===== config.mk =====
export PLATFORM = asap7
export DESIGN_NAME = ecc_point_unit
export DESIGN_NICKNAME = d
export VERILOG_FILES = /design/src/rtl/ecc_point_unit_pkg.sv /design/src/rtl/ecc_point_unit_mod_inverse.sv /design/src/rtl/ecc_point_unit.sv
export SDC_FILE = /design/constraint.sdc
export NUM_CORES = 1
export LEC_CHECK = 0
export BUFFER_PORTS_ARGS = -buffer_cell BUFx4_ASAP7_75t_R
export CORE_MARGIN = 2.5
export CORE_UTILIZATION = 49
export CORNER = BC
export CTS_BUF_LIST = BUFx16f_ASAP7_75t_R
export CTS_CLUSTER_SIZE = 16
export DETAILED_ROUTE_END_ITERATION = 10
export PLACE_DENSITY_LB_ADDON = 0.05
export SYNTH_ARGS = -nofsm -noshare
export SYNTH_HDL_FRONTEND = slang
export SYNTH_SLANG_ARGS = --single-unit

===== constraint.sdc =====
# times in ps, capacitances in fF
create_clock -name clk -period 2960 [get_ports clk]
set_input_delay 148 -clock clk [delete_from_list [all_inputs] [get_ports clk]]
set_output_delay 148 -clock clk [all_outputs]
set_load 5 [all_outputs]

===== src/rtl/ecc_point_unit_pkg.sv =====
// ecc_point_unit_pkg
//   Shared definitions for the affine point unit: FSM state encoding and the
//   operation-mode constants.
package ecc_point_unit_pkg;

  typedef enum logic [2:0] {
    S_IDLE,
    S_CHECK,
    S_NUMDEN,
    S_INV,
    S_LAMBDA,
    S_XOUT,
    S_YOUT,
    S_DONE
  } state_e;

  localparam logic MODE_DBL = 1'b0;
  localparam logic MODE_ADD = 1'b1;

endpackage


===== src/rtl/ecc_point_unit_mod_inverse.sv =====
// mod_inverse
//   Modular inverse over GF(p), p odd, by binary extended Euclid.
//   Invariants: r*den == u and s*den == v (mod p). Each step halves the even
//   one of u/v, or subtracts the smaller odd from the larger odd and halves
//   the difference, so log2(u*v) shrinks by at least one bit per cycle.
//   Ports:
//     clk, reset   clock, async active-high reset
//     start        load den/p and begin (ignored while running)
//     p, den       modulus and value to invert (den != 0, den < p)
//     done         one-cycle pulse, inv valid and held until next start
//     inv          den^-1 mod p
module mod_inverse #(
  parameter int n = 10
) (
  input  logic         clk,
  input  logic         reset,
  input  logic         start,
  input  logic [n-1:0] p,
  input  logic [n-1:0] den,
  output logic         done,
  output logic [n-1:0] inv
);

  logic         run_q, run_d, done_q, done_d;
  logic [n-1:0] u_q, u_d, v_q, v_d, r_q, r_d, s_q, s_d, inv_q, inv_d;

  function automatic logic [n-1:0] msub(input logic [n-1:0] x, y, m);
    logic [n:0] t;
    t = {1'b0, x} - {1'b0, y};
    if (x < y) t = t + {1'b0, m};
    return t[n-1:0];
  endfunction

  // x/2 mod p: odd values become even by adding p first.
  function automatic logic [n-1:0] mhalf(input logic [n-1:0] x, m);
    logic [n:0] t;
    t = x[0] ? ({1'b0, x} + {1'b0, m}) : {1'b0, x};
    return t[n:1];
  endfunction

  always_comb begin
    run_d  = run_q;
    done_d = 1'b0;
    u_d    = u_q;
    v_d    = v_q;
    r_d    = r_q;
    s_d    = s_q;
    inv_d  = inv_q;
    if (!run_q) begin
      if (start) begin
        u_d   = den;
        v_d   = p;
        r_d   = n'(1);
        s_d   = '0;
        run_d = 1'b1;
      end
    end else if (u_q == n'(1)) begin
      inv_d  = r_q;
      done_d = 1'b1;
      run_d  = 1'b0;
    end else if (v_q == n'(1)) begin
      inv_d  = s_q;
      done_d = 1'b1;
      run_d  = 1'b0;
    end else if (!u_q[0]) begin
      u_d = u_q >> 1;
      r_d = mhalf(r_q, p);
    end else if (!v_q[0]) begin
      v_d = v_q >> 1;
      s_d = mhalf(s_q, p);
    end else if (u_q > v_q) begin
      u_d = (u_q - v_q) >> 1;
      r_d = mhalf(msub(r_q, s_q, p), p);
    end else begin
      v_d = (v_q - u_q) >> 1;
      s_d = mhalf(msub(s_q, r_q, p), p);
    end
  end

  always_ff @(posedge clk or posedge reset) begin
    if (reset) begin
      run_q  <= 1'b0;
      done_q <= 1'b0;
      u_q    <= '0;
      v_q    <= '0;
      r_q    <= '0;
      s_q    <= '0;
      inv_q  <= '0;
    end else begin
      run_q  <= run_d;
      done_q <= done_d;
      u_q    <= u_d;
      v_q    <= v_d;
      r_q    <= r_d;
      s_q    <= s_d;
      inv_q  <= inv_d;
    end
  end

  assign done = done_q;
  assign inv  = inv_q;

endmodule


===== src/rtl/ecc_point_unit.sv =====
// ecc_point_unit
//   Affine point add/double over GF(p) on Y^2 = X^3 + aX + b. One serial
//   MSB-first shift-add-reduce multiplier (n+1 cycles per product) is shared
//   by the doubling numerator, lambda, x3 and y3 steps; the inverse comes from
//   mod_inverse.
//   Ports:
//     clk, reset          clock, async active-high reset
//     start               request, sampled only in IDLE
//     mode                0 = 2*P1, 1 = P1+P2
//     p, a                field prime, curve coefficient (a < p)
//     x1,y1,x2,y2         operand points, captured on accepted start
//     x3,y3               result, updated when the pulse appears
//     busy                operation in flight
//     result / infinity   one-cycle completion pulses
//   Optional macro ECC_INF_INPUT_EN adds inf1/inf2 inputs flagging operands
//   as the point at infinity; those cases finish straight from CHECK.
module ecc_point_unit
  import ecc_point_unit_pkg::*;
#(
  parameter int n = 10
) (
  input  logic         clk,
  input  logic         reset,
  input  logic         start,
  input  logic         mode,
  input  logic [n-1:0] p,
  input  logic [n-1:0] a,
  input  logic [n-1:0] x1,
  input  logic [n-1:0] y1,
  input  logic [n-1:0] x2,
  input  logic [n-1:0] y2,
`ifdef ECC_INF_INPUT_EN
  input  logic         inf1,
  input  logic         inf2,
`endif
  output logic [n-1:0] x3,
  output logic [n-1:0] y3,
  output logic         busy,
  output logic         result,
  output logic         infinity
);

  localparam int CW = $clog2(n + 1) + 1;

  state_e       state_q, state_d;
  logic         mode_q, mode_d, dbl_q, dbl_d, inf_q, inf_d;
  logic [n-1:0] p_q, p_d, a_q, a_d, x1_q, x1_d, y1_q, y1_d, x2_q, x2_d, y2_q, y2_d;
  logic [n-1:0] num_q, num_d, lam_q, lam_d, xr_q, xr_d, x3_q, x3_d, y3_q, y3_d;
  logic [n-1:0] acc_q, acc_d;
  logic [CW-1:0] cnt_q, cnt_d;
`ifdef ECC_INF_INPUT_EN
  logic         inf1_q, inf1_d, inf2_q, inf2_d;
`endif

  logic [n-1:0] mul_a, mul_b, mb_sh, acc_in, acc_dbl, acc_step;
  logic         mul_done, in_mul;
  logic [n-1:0] inv_den, inv_res;
  logic         inv_start, inv_done;

  function automatic logic [n-1:0] madd(input logic [n-1:0] x, y, m);
    logic [n:0] t;
    t = {1'b0, x} + {1'b0, y};
    if (t >= {1'b0, m}) t = t - {1'b0, m};
    return t[n-1:0];
  endfunction

  function automatic logic [n-1:0] msub(input logic [n-1:0] x, y, m);
    logic [n:0] t;
    t = {1'b0, x} - {1'b0, y};
    if (x < y) t = t + {1'b0, m};
    return t[n-1:0];
  endfunction

  // Multiplier operand select; product = mul_a * mul_b, bits of mul_b scanned.
  always_comb begin
    mul_a = lam_q;
    mul_b = lam_q;
    unique case (state_q)
      S_NUMDEN: begin mul_a = x1_q;                    mul_b = x1_q;    end
      S_LAMBDA: begin mul_a = num_q;                   mul_b = inv_res; end
      S_YOUT:   begin mul_a = msub(x1_q, xr_q, p_q);   mul_b = lam_q;   end
      default: ;
    endcase
  end

  // cnt 0..n-1 consume bits n-1..0; cnt == n is the hand-off cycle.
  assign mul_done = (cnt_q == CW'(n));
  assign mb_sh    = mul_b << cnt_q;
  assign acc_in   = (cnt_q == '0) ? '0 : acc_q;
  assign acc_dbl  = madd(acc_in, acc_in, p_q);
  assign acc_step = mb_sh[n-1] ? madd(acc_dbl, mul_a, p_q) : acc_dbl;
  assign in_mul   = (state_q == S_LAMBDA) || (state_q == S_XOUT) ||
                    (state_q == S_YOUT) || ((state_q == S_NUMDEN) && dbl_q);
  assign inv_den  = dbl_q ? madd(y1_q, y1_q, p_q) : msub(x2_q, x1_q, p_q);

  always_comb begin
    state_d   = state_q;
    mode_d    = mode_q;
    dbl_d     = dbl_q;
    inf_d     = inf_q;
    p_d       = p_q;
    a_d       = a_q;
    x1_d      = x1_q;
    y1_d      = y1_q;
    x2_d      = x2_q;
    y2_d      = y2_q;
    num_d     = num_q;
    lam_d     = lam_q;
    xr_d      = xr_q;
    x3_d      = x3_q;
    y3_d      = y3_q;
    acc_d     = acc_q;
    cnt_d     = cnt_q;
    inv_start = 1'b0;
`ifdef ECC_INF_INPUT_EN
    inf1_d    = inf1_q;
    inf2_d    = inf2_q;
`endif

    if (in_mul) begin
      if (mul_done) cnt_d = '0;
      else begin
        acc_d = acc_step;
        cnt_d = cnt_q + CW'(1);
      end
    end

    unique case (state_q)
      S_IDLE: if (start) begin
        mode_d  = mode;
        p_d     = p;
        a_d     = a;
        x1_d    = x1;
        y1_d    = y1;
        x2_d    = x2;
        y2_d    = y2;
        inf_d   = 1'b0;
        cnt_d   = '0;
`ifdef ECC_INF_INPUT_EN
        inf1_d  = inf1;
        inf2_d  = inf2;
`endif
        state_d = S_CHECK;
      end
      S_CHECK: begin
`ifdef ECC_INF_INPUT_EN
        if (inf1_q && (inf2_q || mode_q == MODE_DBL)) begin
          inf_d = 1'b1; x3_d = '0; y3_d = '0; state_d = S_DONE;
        end else if (inf1_q || (inf2_q && mode_q == MODE_ADD)) begin
          x3_d    = inf1_q ? x2_q : x1_q;
          y3_d    = inf1_q ? y2_q : y1_q;
          state_d = S_DONE;
        end else
`endif
        // P + (-P), or doubling a point with y == 0, is the point at infinity.
        if ((mode_q == MODE_ADD && x1_q == x2_q && y1_q != y2_q) ||
            ((mode_q == MODE_DBL || x1_q == x2_q) && y1_q == '0)) begin
          inf_d = 1'b1; x3_d = '0; y3_d = '0; state_d = S_DONE;
        end else begin
          // Equal points reaching here in add mode are doubled; x2 := x1
          // lets XOUT use one formula for both paths.
          dbl_d   = (mode_q == MODE_DBL) || (x1_q == x2_q);
          x2_d    = ((mode_q == MODE_DBL) || (x1_q == x2_q)) ? x1_q : x2_q;
          state_d = S_NUMDEN;
        end
      end
      S_NUMDEN: begin
        if (!dbl_q) begin
          num_d     = msub(y2_q, y1_q, p_q);
          inv_start = 1'b1;
          state_d   = S_INV;
        end else if (mul_done) begin
          num_d     = madd(madd(madd(acc_q, acc_q, p_q), acc_q, p_q), a_q, p_q);
          inv_start = 1'b1;
          state_d   = S_INV;
        end
      end
      S_INV:    if (inv_done) state_d = S_LAMBDA;
      S_LAMBDA: if (mul_done) begin lam_d = acc_q; state_d = S_XOUT; end
      S_XOUT:   if (mul_done) begin
        xr_d    = msub(msub(acc_q, x1_q, p_q), x2_q, p_q);
        state_d = S_YOUT;
      end
      S_YOUT:   if (mul_done) begin
        x3_d    = xr_q;
        y3_d    = msub(acc_q, y1_q, p_q);
        state_d = S_DONE;
      end
      S_DONE:   state_d = S_IDLE;
      default:  state_d = S_IDLE;
    endcase
  end

  always_ff @(posedge clk or posedge reset) begin
    if (reset) begin
      state_q <= S_IDLE;
      mode_q  <= MODE_DBL;
      dbl_q   <= 1'b0;
      inf_q   <= 1'b0;
      p_q     <= '0;
      a_q     <= '0;
      x1_q    <= '0;
      y1_q    <= '0;
      x2_q    <= '0;
      y2_q    <= '0;
      num_q   <= '0;
      lam_q   <= '0;
      xr_q    <= '0;
      x3_q    <= '0;
      y3_q    <= '0;
      acc_q   <= '0;
      cnt_q   <= '0;
`ifdef ECC_INF_INPUT_EN
      inf1_q  <= 1'b0;
      inf2_q  <= 1'b0;
`endif
    end else begin
      state_q <= state_d;
      mode_q  <= mode_d;
      dbl_q   <= dbl_d;
      inf_q   <= inf_d;
      p_q     <= p_d;
      a_q     <= a_d;
      x1_q    <= x1_d;
      y1_q    <= y1_d;
      x2_q    <= x2_d;
      y2_q    <= y2_d;
      num_q   <= num_d;
      lam_q   <= lam_d;
      xr_q    <= xr_d;
      x3_q    <= x3_d;
      y3_q    <= y3_d;
      acc_q   <= acc_d;
      cnt_q   <= cnt_d;
`ifdef ECC_INF_INPUT_EN
      inf1_q  <= inf1_d;
      inf2_q  <= inf2_d;
`endif
    end
  end

  mod_inverse #(.n(n)) u_inv (
    .clk   (clk),
    .reset (reset),
    .start (inv_start),
    .p     (p_q),
    .den   (inv_den),
    .done  (inv_done),
    .inv   (inv_res)
  );

  // Outputs decode straight from registered state: the DONE cycle carries
  // the pulse and is already outside the busy window.
  assign x3       = x3_q;
  assign y3       = y3_q;
  assign busy     = (state_q != S_IDLE) && (state_q != S_DONE);
  assign result   = (state_q == S_DONE) && !inf_q;
  assign infinity = (state_q == S_DONE) && inf_q;

endmodule


# [Word-level counts from Yosys, hierarchy flattened]
# Cells that the tools add are included.
[totals] register_bits=183 in_bits=64 output_inout_bits=23 wordCells=255
[classes] addsub=35 n_lt_le_gt_ge=15 eq_ne=29 shift=1 muxes=110 bitwise_logic=3 n_reduce_logical=36
[op_table] op="10-bit 2-to-1 mux" count=75
[op_table] op="10-bit subtractor" count=16
[op_table] op="10-bit by 10-bit adder with 11-bit output" count=10
[op_table] op="10-bit adder" count=8
[op_table] op="10-bit < comparator" count=8
[op_table] op="10-bit one-hot mux with 2 select lines" count=4
[op_table] op="11-bit by 10-bit >= comparator with 1-bit output" count=6
[op_table] op="11-bit 2-to-1 mux" count=4
[op_table] op="10-bit one-hot mux with 3 select lines" count=1
[op_table] op="3-bit 2-to-1 mux" count=8
[op_table] op="3-bit one-hot mux with 8 select lines" count=1
[op_table] op="10-bit by 1-bit == test with 1-bit output, second input constant" count=2
[op_table] op="5-bit 2-to-1 mux" count=4
[op_table] op="2-bit inequality test, second input constant" count=10
[op_table] op="3-bit inequality test, second input constant" count=5
[op_table] op="2-bit AND reduction" count=7
[op_table] op="3-bit == test, second input constant" count=4
[op_table] op="1-bit 2-to-1 mux" count=12
[op_table] op="10-bit == test" count=1
[op_table] op="10-bit greater-than comparator" count=1
[op_table] op="10-bit logical NOT" count=1
[op_table] op="10-bit inequality test" count=1
[op_table] op="5-bit AND reduction" count=2
[op_table] op="10-bit by 5-bit left shift with 10-bit output" count=1
[op_table] op="other kinds (17)" count=37

# [Longest topological paths before layout]
# Gate-level depths: netlist of run 1.
[depth] depth_word=17 mapped_depth=42 ltp_nobuf=39

# [Cells and area by module]
# A second synthesis of run 1 with hierarchy kept.
[hier_totals] hier_cells=2980 area_unflattened_um2=375.902
[by_module_without_submodules] mod="ecc_point_unit" instances=1 cells_per_inst=1979 area_each_um2=253.007 seq_area_each_um2=49.659
[by_module_without_submodules] mod="mod_inverse" instances=1 cells_per_inst=1001 area_each_um2=122.895 seq_area_each_um2=19.712

# [Least setup slack after synthesis of run 1]
# No wires, ideal clock.
[synth_path] path_kind="register -> register" from="register p_q[2]" to="register num_q[3]" setup_time_ps=14.8 t_arrival_ps=1013.2 required_ps=2945.2 slack_ps=1932.0 stages_incl_launch_ff=40 n_path_buf=1 period_less_slack_ps=1028.0 cell_sequence="DFFASRHQNx1 > INVx2 > AOI221x1 > OR4x1 > AO31x2 > OR2x2 > BUFx3 > AO21x1 > FAx1 > INVx1 > OR3x1 > AO22x1 > OA211x2 > AND2x2 > FAx1 > INVx1 > OR3x1 > AO221x1 > [4 not listed] > AOI211x1 > OR5x1 > OAI21x1 > OR3x1 > FAx1 > INVx1 > AO21x1 > AO31x2 > XNOR2x2 > AOI211x1 > OR4x1 > MAJx2 > OA211x2 > OR3x1 > OAI21x1 > OR2x2 > XNOR2x1 > AO221x2"
[synth_between] elab_chain_len=16 word_cells_on_any_way=21 cone_classes="add/sub: 6; order compare: 3; mux: 12"
[synth_rtl] item="start, declared" line_no="ecc_point_unit.sv:47" text="logic [n-1:0] p_q, p_d, a_q, a_d, x1_q, x1_d, y1_q, y1_d, x2_q, x2_d, y2_q, y2_d;"
[synth_rtl] item="start signal, assigned" line_no="ecc_point_unit.sv:222" text="p_q <= p_d;"
[synth_rtl] item="10-bit subtractor or 11-bit by 10-bit >= comparator with 1-bit output (tied branches)" line_no="ecc_point_unit.sv:63" text="if (t >= {1'b0, m}) t = t - {1'b0, m};"
[synth_rtl] item="10-bit 2-to-1 mux" line_no="ecc_point_unit.sv:63"
[synth_rtl] item="10-bit 2-to-1 mux" line_no="ecc_point_unit.sv:172" text="end else if (mul_done) begin"
[synth_rtl] item="10-bit 2-to-1 mux" line_no="ecc_point_unit.sv:168" text="if (!dbl_q) begin"
[synth_rtl] item="10-bit 2-to-1 mux" line_no="ecc_point_unit.sv:128" text="unique case (state_q)"
[synth_rtl] item="10-bit by 10-bit adder with 11-bit output" line_no="ecc_point_unit.sv:62" text="t = {1'b0, x} + {1'b0, y};"
[synth_rtl] item="10-bit subtractor or 11-bit by 10-bit >= comparator with 1-bit output (tied branches)" line_no="ecc_point_unit.sv:63"
[synth_rtl] item="10-bit 2-to-1 mux" line_no="ecc_point_unit.sv:63"
[synth_rtl] item="10-bit 2-to-1 mux" line_no="ecc_point_unit.sv:172"
[synth_rtl] item="10-bit 2-to-1 mux" line_no="ecc_point_unit.sv:168"
[synth_rtl] item="10-bit 2-to-1 mux" line_no="ecc_point_unit.sv:128"
[synth_rtl] item="10-bit by 10-bit adder with 11-bit output" line_no="ecc_point_unit.sv:62"
[synth_rtl] item="10-bit subtractor or 11-bit by 10-bit >= comparator with 1-bit output (tied branches)" line_no="ecc_point_unit.sv:63"
[synth_rtl] item="10-bit 2-to-1 mux" line_no="ecc_point_unit.sv:63"
[synth_rtl] item="10-bit 2-to-1 mux" line_no="ecc_point_unit.sv:172"
[synth_rtl] item="10-bit 2-to-1 mux (*)" line_no="ecc_point_unit.sv:168"
[synth_rtl] item="end signal, assigned" line_no="ecc_point_unit.sv:228" text="num_q <= num_d;"
[synth_rtl] item="end, declared" line_no="ecc_point_unit.sv:48" text="logic [n-1:0] num_q, num_d, lam_q, lam_d, xr_q, xr_d, x3_q, x3_d, y3_q, y3_d;"
# Mark *: on every way between the ends. The rest lies on a longest branch, timed or not. The select of a mux whose other input is x is not followed.
# A chain may end at the register's enable or synchronous reset.

# [Final worst setup path of run 1]
[layout_path] from="register p_q[5]" to="register num_q[3]"
[layout_between] elab_chain_len=16 word_cells_on_any_way=19 cone_classes="add/sub: 5; order compare: 3; mux: 11"
[layout_rtl] item="11-bit by 10-bit >= comparator with 1-bit output or 10-bit subtractor (tied branches)" line_no="ecc_point_unit.sv:63"
[layout_rtl] item="10-bit 2-to-1 mux" line_no="ecc_point_unit.sv:63"
[layout_rtl] item="10-bit 2-to-1 mux" line_no="ecc_point_unit.sv:172"
[layout_rtl] item="10-bit 2-to-1 mux" line_no="ecc_point_unit.sv:168"
[layout_rtl] item="10-bit 2-to-1 mux" line_no="ecc_point_unit.sv:128"
[layout_rtl] item="10-bit by 10-bit adder with 11-bit output" line_no="ecc_point_unit.sv:62"
[layout_rtl] item="10-bit subtractor or 11-bit by 10-bit >= comparator with 1-bit output (tied branches)" line_no="ecc_point_unit.sv:63"
[layout_rtl] item="10-bit 2-to-1 mux" line_no="ecc_point_unit.sv:63"
[layout_rtl] item="10-bit 2-to-1 mux" line_no="ecc_point_unit.sv:172"
[layout_rtl] item="10-bit 2-to-1 mux" line_no="ecc_point_unit.sv:168"
[layout_rtl] item="10-bit 2-to-1 mux" line_no="ecc_point_unit.sv:128"
[layout_rtl] item="10-bit by 10-bit adder with 11-bit output" line_no="ecc_point_unit.sv:62"
[layout_rtl] item="10-bit subtractor or 11-bit by 10-bit >= comparator with 1-bit output (tied branches)" line_no="ecc_point_unit.sv:63"
[layout_rtl] item="10-bit 2-to-1 mux (*)" line_no="ecc_point_unit.sv:63"
[layout_rtl] item="10-bit 2-to-1 mux (*)" line_no="ecc_point_unit.sv:172"
[layout_rtl] item="10-bit 2-to-1 mux (*)" line_no="ecc_point_unit.sv:168"
# Marked as above.

==> out/results.txt, run 1 <==
Status - completed
# resized after CTS - 0
GRT Total Usage - 11.1%
Die Ht - 31.5 um
Root Driver - BUFx16f
First-pass GRT wire length - 13.7 mm
Final period utilization - 39.4%
CP Launch Type - register
DRC viols - 0
Inserted Clock Buffers - 17
Max-slew violations - 0
Ys async rst share - 100%
Postcts setup bufs - 0
Part of the Yosys area used for sequential elements - 20.2%
Distinct cells, synth - 53
Clock latency on the worst-skew pair - 56 ps
Share of layout cells above drive strength 1 - 43.1%
M4 Wirelength - 971 um
Total gr overflow - 0
Worst Hold Path EP - y3[6]
Final TNS setup - 0 ps
Worst slew margin - 22.4%
Final hold violations - 0
Buf/Inv on CP - 4
Placed instance area - 354 um^2
1st-iter DRT viols - 493
CP Max Fanout - 18
Slowest Stage Delay on Critical Path - 98 ps
Fillcell total - 3645
# nets final - 2937
Top cells by area, synth - DFFASRHQNx1 20%, XNOR2x2 13%, MAJx2 10%
R2r setup slk - 1793 ps
HP Class - register to register
Delay-heaviest family, CP - compound AO/OA/AOI/OAI gates
Critical Path RT - 2995 ps
Maximum buffer depth of the clock tree - 2
Ys flop type - DFFASRHQNx1
Fin Hold WS - 39.2 ps
Largest net degree at the start of global routing - 71
Crit Path Class - register to register
R2r worst-path depth - 37
M2 wire length - 3.57 mm
Commonest non-fill, non-tap cell in the layout - XNOR2x2
Synth Warn # - 1
Final Wtd Congestion - 0.608
Placed insts - 3006
Post-synth top area share - 20.2%
Hpwl dp - 7.14 mm
Max Cap Violations - 0
Post-route cell area - 362 um^2
M3 WL - 4.75 mm
Die area - 990 um^2
Post-DR vias/cell - 8.45
Total number of vias - 25700
Row count - 97
Origin of the critical flop-to-flop path - p_q[5]
Number of global-route vias before repair - 22300
CP endpoint kind - register
Mapped Area - 343 um^2
WP data arrival - 1202 ps
Skew final - 9.62 ps
Setup-failing EPs final - 0
Peak Freq - 857 MHz
Cells after Synth - 2670
Post-DR wirelength/cell - 3.12 um
Most frequent cells in the layout - 285 x XNOR2x2, 271 x MAJx2, 253 x INVx1
Clock Sinks - 183
CTS tree - done
Antenna diodes - 0
DR pass1 iterations - 4
Worst-Margin Slew - 248 ps
Min-Delay Path Depth - 1
Post-route ant nets - 0
I/O pin cnt - 87
Starting Density - 49.6%
DRT Wirelength - 9.48 mm
Die width - 31.5 um
Period minus WS final - 1167 ps
Hold_buf cts - 0
PortBufs - 86
Area delta synth->final - 5.64%
Synth area leader - DFFASRHQNx1
Slowest CP cell - DFFASRHQNx1
Reg2reg end - num_q[3]
Core Box Area - 692 um^2
Syn avg cell area - 0.128 um^2
Yosys reg bits - 183
RSZ-0062 raised after global routing - no
CTS clk-pin slew, worst paths - 11 ps
H-tree depth - 4
Non-Filler Instances - 3038
Min-delay src - y3[6]
[worst max-delay path by stage]
| stage | from | end | cells past startpoint |
|---|---|---|---|
| 3_5_place_dp | p_q[5] | num_q[3] | 38 |
| 2_1_floorplan | p_q[2] | num_q[3] | 39 |
| 6_report | p_q[5] | num_q[3] | 37 |
| 4_1_cts | p_q[5] | num_q[3] | 38 |
| 5_1_grt | p_q[5] | num_q[3] | 37 |
| 3_3_place_gp | p_q[5] | num_q[3] | 38 |
[per-stage QoR]
stage,setup WS (ps),util [%]
after floorplan,1932,-
after detailed placement,1821,51.1
after global routing,1764,52.4
final,1793,52.4
after global placement,1836,51.1
after CTS,1812,52.4
[area by class of cell]
class | count | area, um^2 | area share (%)
inverter | 262 | 11.7 | 3.22
tie | 183 | 8.00 | 2.21
multi-input combinational | 2030 | 247 | 68.2
clock inverter | 15 | 3.27 | 0.901
tap | 243 | 7.09 | 1.96
timing repair buffer | 105 | 10.5 | 2.90
clock buffer | 17 | 5.45 | 1.50
sequential | 183 | 69.4 | 19.1
[synth_stat cells, types with 18 or more instances]
master	instances
AND2x2	108
AND3x1	48
AND4x1	36
AO21x1	161
AO221x1	28
AO32x1	19
AOI21x1	32
BUFx2	177
DFFASRHQNx1	183
FAx1	91
INVx1	254
MAJx2	271
NAND2x1	190
NOR2x1	122
OA211x2	66
OA21x2	150
OA22x2	18
OAI21x1	47
OAI22x1	18
OR2x2	52
OR3x1	88
OR4x1	21
XNOR2x2	285
XOR2x2	64
[sequential cells by signal, summed over array words and instances, names as in the netlist, 3 cells and up]
name and flops:
a_q 10, acc_q 10, cnt_q 5, lam_q 10
num_q 10, p_q 10, state_q 3, u_inv.inv 10
u_inv.r_q 10, u_inv.s_q 10, u_inv.u_q 10, u_inv.v_q 10
x1_q 10, x2_q 10, x3 10, xr_q 10
y1_q 10, y2_q 10, y3 10
[cells by family after synthesis]
kind of cell	count (synthesis)	synth area share, %
AND/OR/NAND/NOR	700	18.7
buffers and inverters	456	7.76
flip-flops	183	20.2
adder cells (fa/ha/maj)	362	15.8
XOR/XNOR	353	16.5
AO/OA/AOI/OAI	615	21.0
other	1	0.0127
[per-layer routing]
layer	share of wire [%]	track usage [%]	vias to the layer above
M2	38	25.6	15000
M6	0	0	0
M4	10	3.02	128
M3	50	23.3	1644
M7	0	0	-
M1	-	-	8935
M5	1.9	1.78	0
Power of run 1 is not shown: default switching activity piles up to over one toggle a cycle in this logic, so the estimate is an artifact.
==> run 2: changes to the inputs <==
==> constraint.sdc (replaced) <==
# times in ps, capacitances in fF
create_clock -name clk -period 1154 [get_ports clk]
set_input_delay 57.7 -clock clk [delete_from_list [all_inputs] [get_ports clk]]
set_output_delay 57.7 -clock clk [all_outputs]
set_load 5 [all_outputs]
==> run 2 against run 1 <==
Effect of this change: first-iteration DRC count up 7.7%; clock skew is 1.9 ps higher; final area increased by 0.32%; sequential share of layout area down 0.061 points; worst hold slack worse by 20 ps; worst setup slack got worse by 1700 ps; core utilization is 0.17 points higher; non-clock buffer count grew 10; critical endpoint unchanged; critical path depth unchanged.
==> out/results.txt, run 2 (synthesis gave the netlist of run 1 again) <==
CTS tree - done (unchanged)
Post-route ant nets - 0 (unchanged)
CP Max Fanout - 18 (unchanged)
Setup crit start - acc_q[3] (was p_q[5])
GRT Total Usage - 11.3% (was 11.1%)
Critical Path RT - 1192 ps (was 2995 ps)
Post-DR wirelength/cell - 3.17 um (was 3.12 um)
Postcts setup bufs - 0 (unchanged)
Slowest Stage Delay on Critical Path - 78 ps (was 98 ps)
Hold_buf cts - 0 (unchanged)
Period minus WS final - 1071 ps (was 1167 ps)
R2r worst-path depth - 37 (unchanged)
Final period utilization - 92.8% (was 39.4%)
Total gr overflow - 0 (unchanged)
Max-slew violations - 0 (unchanged)
# resized after CTS - 0 (unchanged)
PortBufs - 86 (unchanged)
Worst slew margin - 42.5% (was 22.4%)
Delay-heaviest family, CP - compound AO/OA/AOI/OAI gates (unchanged)
Worst Hold Path EP - a_q[8] (was y3[6])
Max Cap Violations - 0 (unchanged)
Commonest non-fill, non-tap cell in the layout - XNOR2x2 (unchanged)
CP Launch Type - register (unchanged)
1st-iter DRT viols - 531 (was 493)
# nets final - 2947 (was 2937)
Post-DR vias/cell - 8.52 (was 8.45)
Largest net degree at the start of global routing - 91 (was 71)
HP Class - input port to register (was register to register)
Row count - 97 (unchanged)
R2r setup slk - 83 ps (was 1793 ps)
Antenna diodes - 0 (unchanged)
CP endpoint kind - register (unchanged)
Starting Density - 49.6% (unchanged)
Clock latency on the worst-skew pair - 57 ps (was 56 ps)
Die area - 990 um^2 (unchanged)
Worst-Margin Slew - 184 ps (was 248 ps)
CTS clk-pin slew, worst paths - 15 ps (was 11 ps)
Share of layout cells above drive strength 1 - 43.3% (was 43.1%)
Inserted Clock Buffers - 17 (unchanged)
Total number of vias - 26000 (was 25700)
Skew final - 11.5 ps (was 9.62 ps)
Min-Delay Path Depth - 2 (was 1)
Reg2reg end - num_q[3] (unchanged)
H-tree depth - 4 (unchanged)
Core Box Area - 692 um^2 (unchanged)
DRT Wirelength - 9.65 mm (was 9.48 mm)
DRC viols - 0 (unchanged)
Most frequent cells in the layout - 285 x XNOR2x2, 271 x MAJx2, 253 x INVx1 (unchanged)
DR pass1 iterations - 4 (unchanged)
Number of global-route vias before repair - 22300 (about the same)
Clock Sinks - 183 (unchanged)
Min-delay src - a[8] (was y3[6])
Peak Freq - 933 MHz (was 857 MHz)
Hpwl dp - 7.33 mm (was 7.14 mm)
Slowest CP cell - DFFASRHQNx1 (unchanged)
Die width - 31.5 um (unchanged)
I/O pin cnt - 87 (unchanged)
Area delta synth->final - 5.98% (was 5.64%)
Final TNS setup - 0 ps (unchanged)
Crit Path Class - register to register (unchanged)
RSZ-0062 raised after global routing - no (unchanged)
Die Ht - 31.5 um (unchanged)
Status - completed (unchanged)
Root Driver - BUFx16f (unchanged)
Maximum buffer depth of the clock tree - 2 (unchanged)
Setup-failing EPs final - 0 (unchanged)
Origin of the critical flop-to-flop path - acc_q[3] (was p_q[5])
First-pass GRT wire length - 13.9 mm (was 13.7 mm)
WP data arrival - 1109 ps (was 1202 ps)
Final Wtd Congestion - 0.623 (was 0.608)
Final hold violations - 0 (unchanged)
Buf/Inv on CP - 4 (unchanged)
[run 2: worst max path at each step]
stage	endpoint	cells after the start
global placement	num_q[3]	38
finish	num_q[3]	37
global route	num_q[3]	38
detailed placement	num_q[3]	38
CTS	num_q[3]	38
floorplan	num_q[3]	39
[run 2: layout make-up]
cell class | count | area [um^2]
tie | 183 | 8.00
clock inverter | 15 | 3.15
sequential | 183 | 69.4
multi-input combinational | 2030 | 247
tap | 243 | 7.09
inverter | 262 | 11.7
fill | 3685 | 328
clock buffer | 17 | 5.45
timing repair buffer | 115 | 11.8
[run 2: metal layers]
layer	track usage [%]	wire length, um	vias up
M7	0	0	-
M6	0	5	0
M1	-	-	8953
M2	25.8	3630	15100
M4	3.36	980	174
M3	23.5	4790	1729
M5	2.28	245	8
[run 2: worst register-to-register path: cells and delay by family (launching register included)]
kind	cells	stage delay, ps
xor gates and xnor gates	1	15
DFF	1	78
and+or+nand+nor	11	306
adders and majority gates	7	206
AOI/OAI and AO/OA	14	350
buffers and inverters	4	103
[run 2: per-stage QoR]
stage | std cells | worst slack [ps] | hold slack (ps) | area, um^2 | util (%)
after floorplan | 2852 | 126 | 37.3 | 351 | -
after global placement | 3015 | 108 | 38.7 | 355 | 51.3
after detailed placement | 3015 | 100 | 39.1 | 355 | 51.3
after CTS | 3047 | 97.3 | 14.2 | 363 | 52.5
after global routing | 3048 | 59.4 | 17.6 | 364 | 52.6
final | 3048 | 82.6 | 19.0 | 364 | 52.6
Power of run 2 is left out for the same reason.
==> run 3: changes to the inputs <==
--- a/config.mk
+++ b/config.mk
@@ -5,7 +5,7 @@
 export SDC_FILE = /design/constraint.sdc
 export NUM_CORES = 1
 export LEC_CHECK = 0
-export BUFFER_PORTS_ARGS = -buffer_cell BUFx4_ASAP7_75t_R
+export BUFFER_PORTS_ARGS = -buffer_cell BUFx2_ASAP7_75t_R
 export CORE_MARGIN = 2.5
 export CORE_UTILIZATION = 49
 export CORNER = BC
==> run 3 against run 2 <==
Effect of this change: first-iteration DRC count is 12% higher; core utilization shrank 0.36 points; via count is 0.96% higher; register-to-register slack is essentially flat; worst hold slack got worse by 2.3 ps; non-clock buffer count up 2; clock skew fell by 4.4 ps; sequential share of layout area rose by 0.13 points; worst setup slack improved by 0.21 ps; clock-buffer cell count did not move.
==> out/results.txt, run 3 (synthesis gave the netlist of run 1 again) <==
Setup-failing EPs final - 0 (unchanged)
Row count - 97 (unchanged)
CP most frequent cell - OR3x1
Die width - 31.5 um (unchanged)
Slowest Stage Delay on Critical Path - 83 ps (was 78 ps)
DR pass1 iterations - 4 (unchanged)
M3 usage - 23.7% (was 23.5%)
Clock latency on the worst-skew pair - 54 ps (was 57 ps)
1st-iter DRT viols - 597 (was 531)
Multi-input gate area - 247 um^2 (unchanged)
Area delta synth->final - 5.25% (was 5.98%)
DRT Wirelength - 9.97 mm (was 9.65 mm)
Core Box Area - 692 um^2 (unchanged)
HP Class - input port to register (unchanged)
Number of global-route vias before repair - 22200 (was 22300)
Maximum buffer depth of the clock tree - 2 (unchanged)
Worst-Margin Slew - 227 ps (was 184 ps)
Worst slew margin - 28.9% (was 42.5%)
Period minus WS final - 1071 ps (about the same)
WP data arrival - 1109 ps (about the same)
RSZ-0062 raised after global routing - no (unchanged)
Peak Freq - 934 MHz (was 933 MHz)
Root Driver - BUFx16f (unchanged)
Crit Path Class - register to register (unchanged)
Final period utilization - 92.8% (about the same)
Buf/Inv on CP - 4 (unchanged)
CTS clk-pin slew, worst paths - 14 ps (was 15 ps)
Delay-heaviest family, CP - compound AO/OA/AOI/OAI gates (unchanged)
First-pass GRT wire length - 14.2 mm (was 13.9 mm)
Commonest non-fill, non-tap cell in the layout - XNOR2x2 (unchanged)
Hpwl dp - 7.53 mm (was 7.33 mm)
Hold_buf cts - 0 (unchanged)
Skew final - 7.10 ps (was 11.5 ps)
PortBufs - 86 (unchanged)
Final TNS setup - 0 ps (unchanged)
Die area - 990 um^2 (unchanged)
CP endpoint kind - register (unchanged)
M4 Resource Use GR - 3.73% (was 3.36%)
GRT Total Usage - 11.6% (was 11.3%)
Largest net degree at the start of global routing - 79 (was 91)
Slowest CP cell - DFFASRHQNx1 (unchanged)
Grt M2 use - 26.5% (was 25.8%)
CP Max Fanout - 18 (unchanged)
Post-DR wirelength/cell - 3.27 um (was 3.17 um)
Starting Density - 49.6% (unchanged)
Max Cap Violations - 0 (unchanged)
# nets final - 2949 (was 2947)
Max-slew violations - 0 (unchanged)
Antenna diodes - 0 (unchanged)
Status - completed (unchanged)
Post-route ant nets - 0 (unchanged)
Total gr overflow - 0 (unchanged)
Reg area - 69.4 um^2 (unchanged)
Final hold violations - 0 (unchanged)
Grt peak-use layer - M2 (unchanged)
Die Ht - 31.5 um (unchanged)
Final Wtd Congestion - 0.621 (was 0.623)
R2r setup slk - 83 ps (about the same)
Post-DR vias/cell - 8.59 (was 8.52)
Critical Path RT - 1192 ps (about the same)
Clock Sinks - 183 (unchanged)
CTS tree - done (unchanged)
H-tree depth - 4 (unchanged)
# resized after CTS - 0 (unchanged)
I/O pin cnt - 87 (unchanged)
Share of layout cells above drive strength 1 - 43.4% (was 43.3%)
Postcts setup bufs - 0 (unchanged)
Total number of vias - 26200 (was 26000)
Fillcell total - 3674 (was 3685)
Inserted Clock Buffers - 17 (unchanged)
CP Launch Type - register (unchanged)
Most frequent cells in the layout - 285 x XNOR2x2, 271 x MAJx2, 253 x INVx1 (unchanged)
DRC viols - 0 (unchanged)
run 3: cell types whose count changed in the layout (fill, tap and decap cells not counted), sizes merged:
cell     before  now
BUF         132  134
CKINVDC       7    8
INV         270  269
run 3: worst paths after layout:
check                              start       end  depth (start not counted)
worst max-delay path            acc_q[7]  num_q[3]                         38
worst min-delay path                p[3]    p_q[3]                          2
worst max register to register  acc_q[7]  num_q[3]                         38
worst min register to register     y3[8]     y3[8]                          1
max in group asynchronous          reset  lam_q[8]                          3
min in group asynchronous          reset   y2_q[9]                          2
run 3: worst register-to-register path: cells and delay by family (launching register included):
kind            cells  stage delay [ps]
compound gates     16              387
fa+ha+maj           6              174
simple gates       10              276
flops               1               83
buf+inv             4               92
xor+xnor            2               45
run 3: final cells by class:
cell class              instances  share of cell area (%)
flip-flops and latches        183                    19.2
repair buffers                117                    2.52
well taps                     243                    1.96
tie cells                     183                    2.22
inverters                     262                    3.23
clock inverters                15                   0.921
multi-input cells            2030                    68.4
clock buffers                  17                    1.51
run 3: stage by stage:
| step | hold WS (ps) | instances | cell area [um^2] | utilization, % | setup slack (ps) |
|---|---|---|---|---|---|
| 2_1_floorplan | 37.3 | 2852 | 351 | - | 126 |
| 3_3_place_gp | 39.1 | 3018 | 352 | 50.9 | 108 |
| 3_5_place_dp | 39.3 | 3018 | 352 | 50.9 | 103 |
| 4_1_cts | 3.97 | 3050 | 361 | 52.2 | 98.3 |
| 5_1_grt | 12.2 | 3050 | 361 | 52.2 | 53.7 |
| 6_report | 16.7 | 3050 | 361 | 52.2 | 82.8 |
run 3: per-layer routing:
layer | up-vias | part of all wire (%) | wire [um]
M2 | 15100 | 37 | 3700
M3 | 1924 | 49 | 4850
M1 | 8952 | - | -
M4 | 188 | 11 | 1130
M6 | 4 | 0.14 | 14
M7 | - | 0.070 | 7
M5 | 12 | 2.7 | 269
Power of run 3 is left out for the same reason.
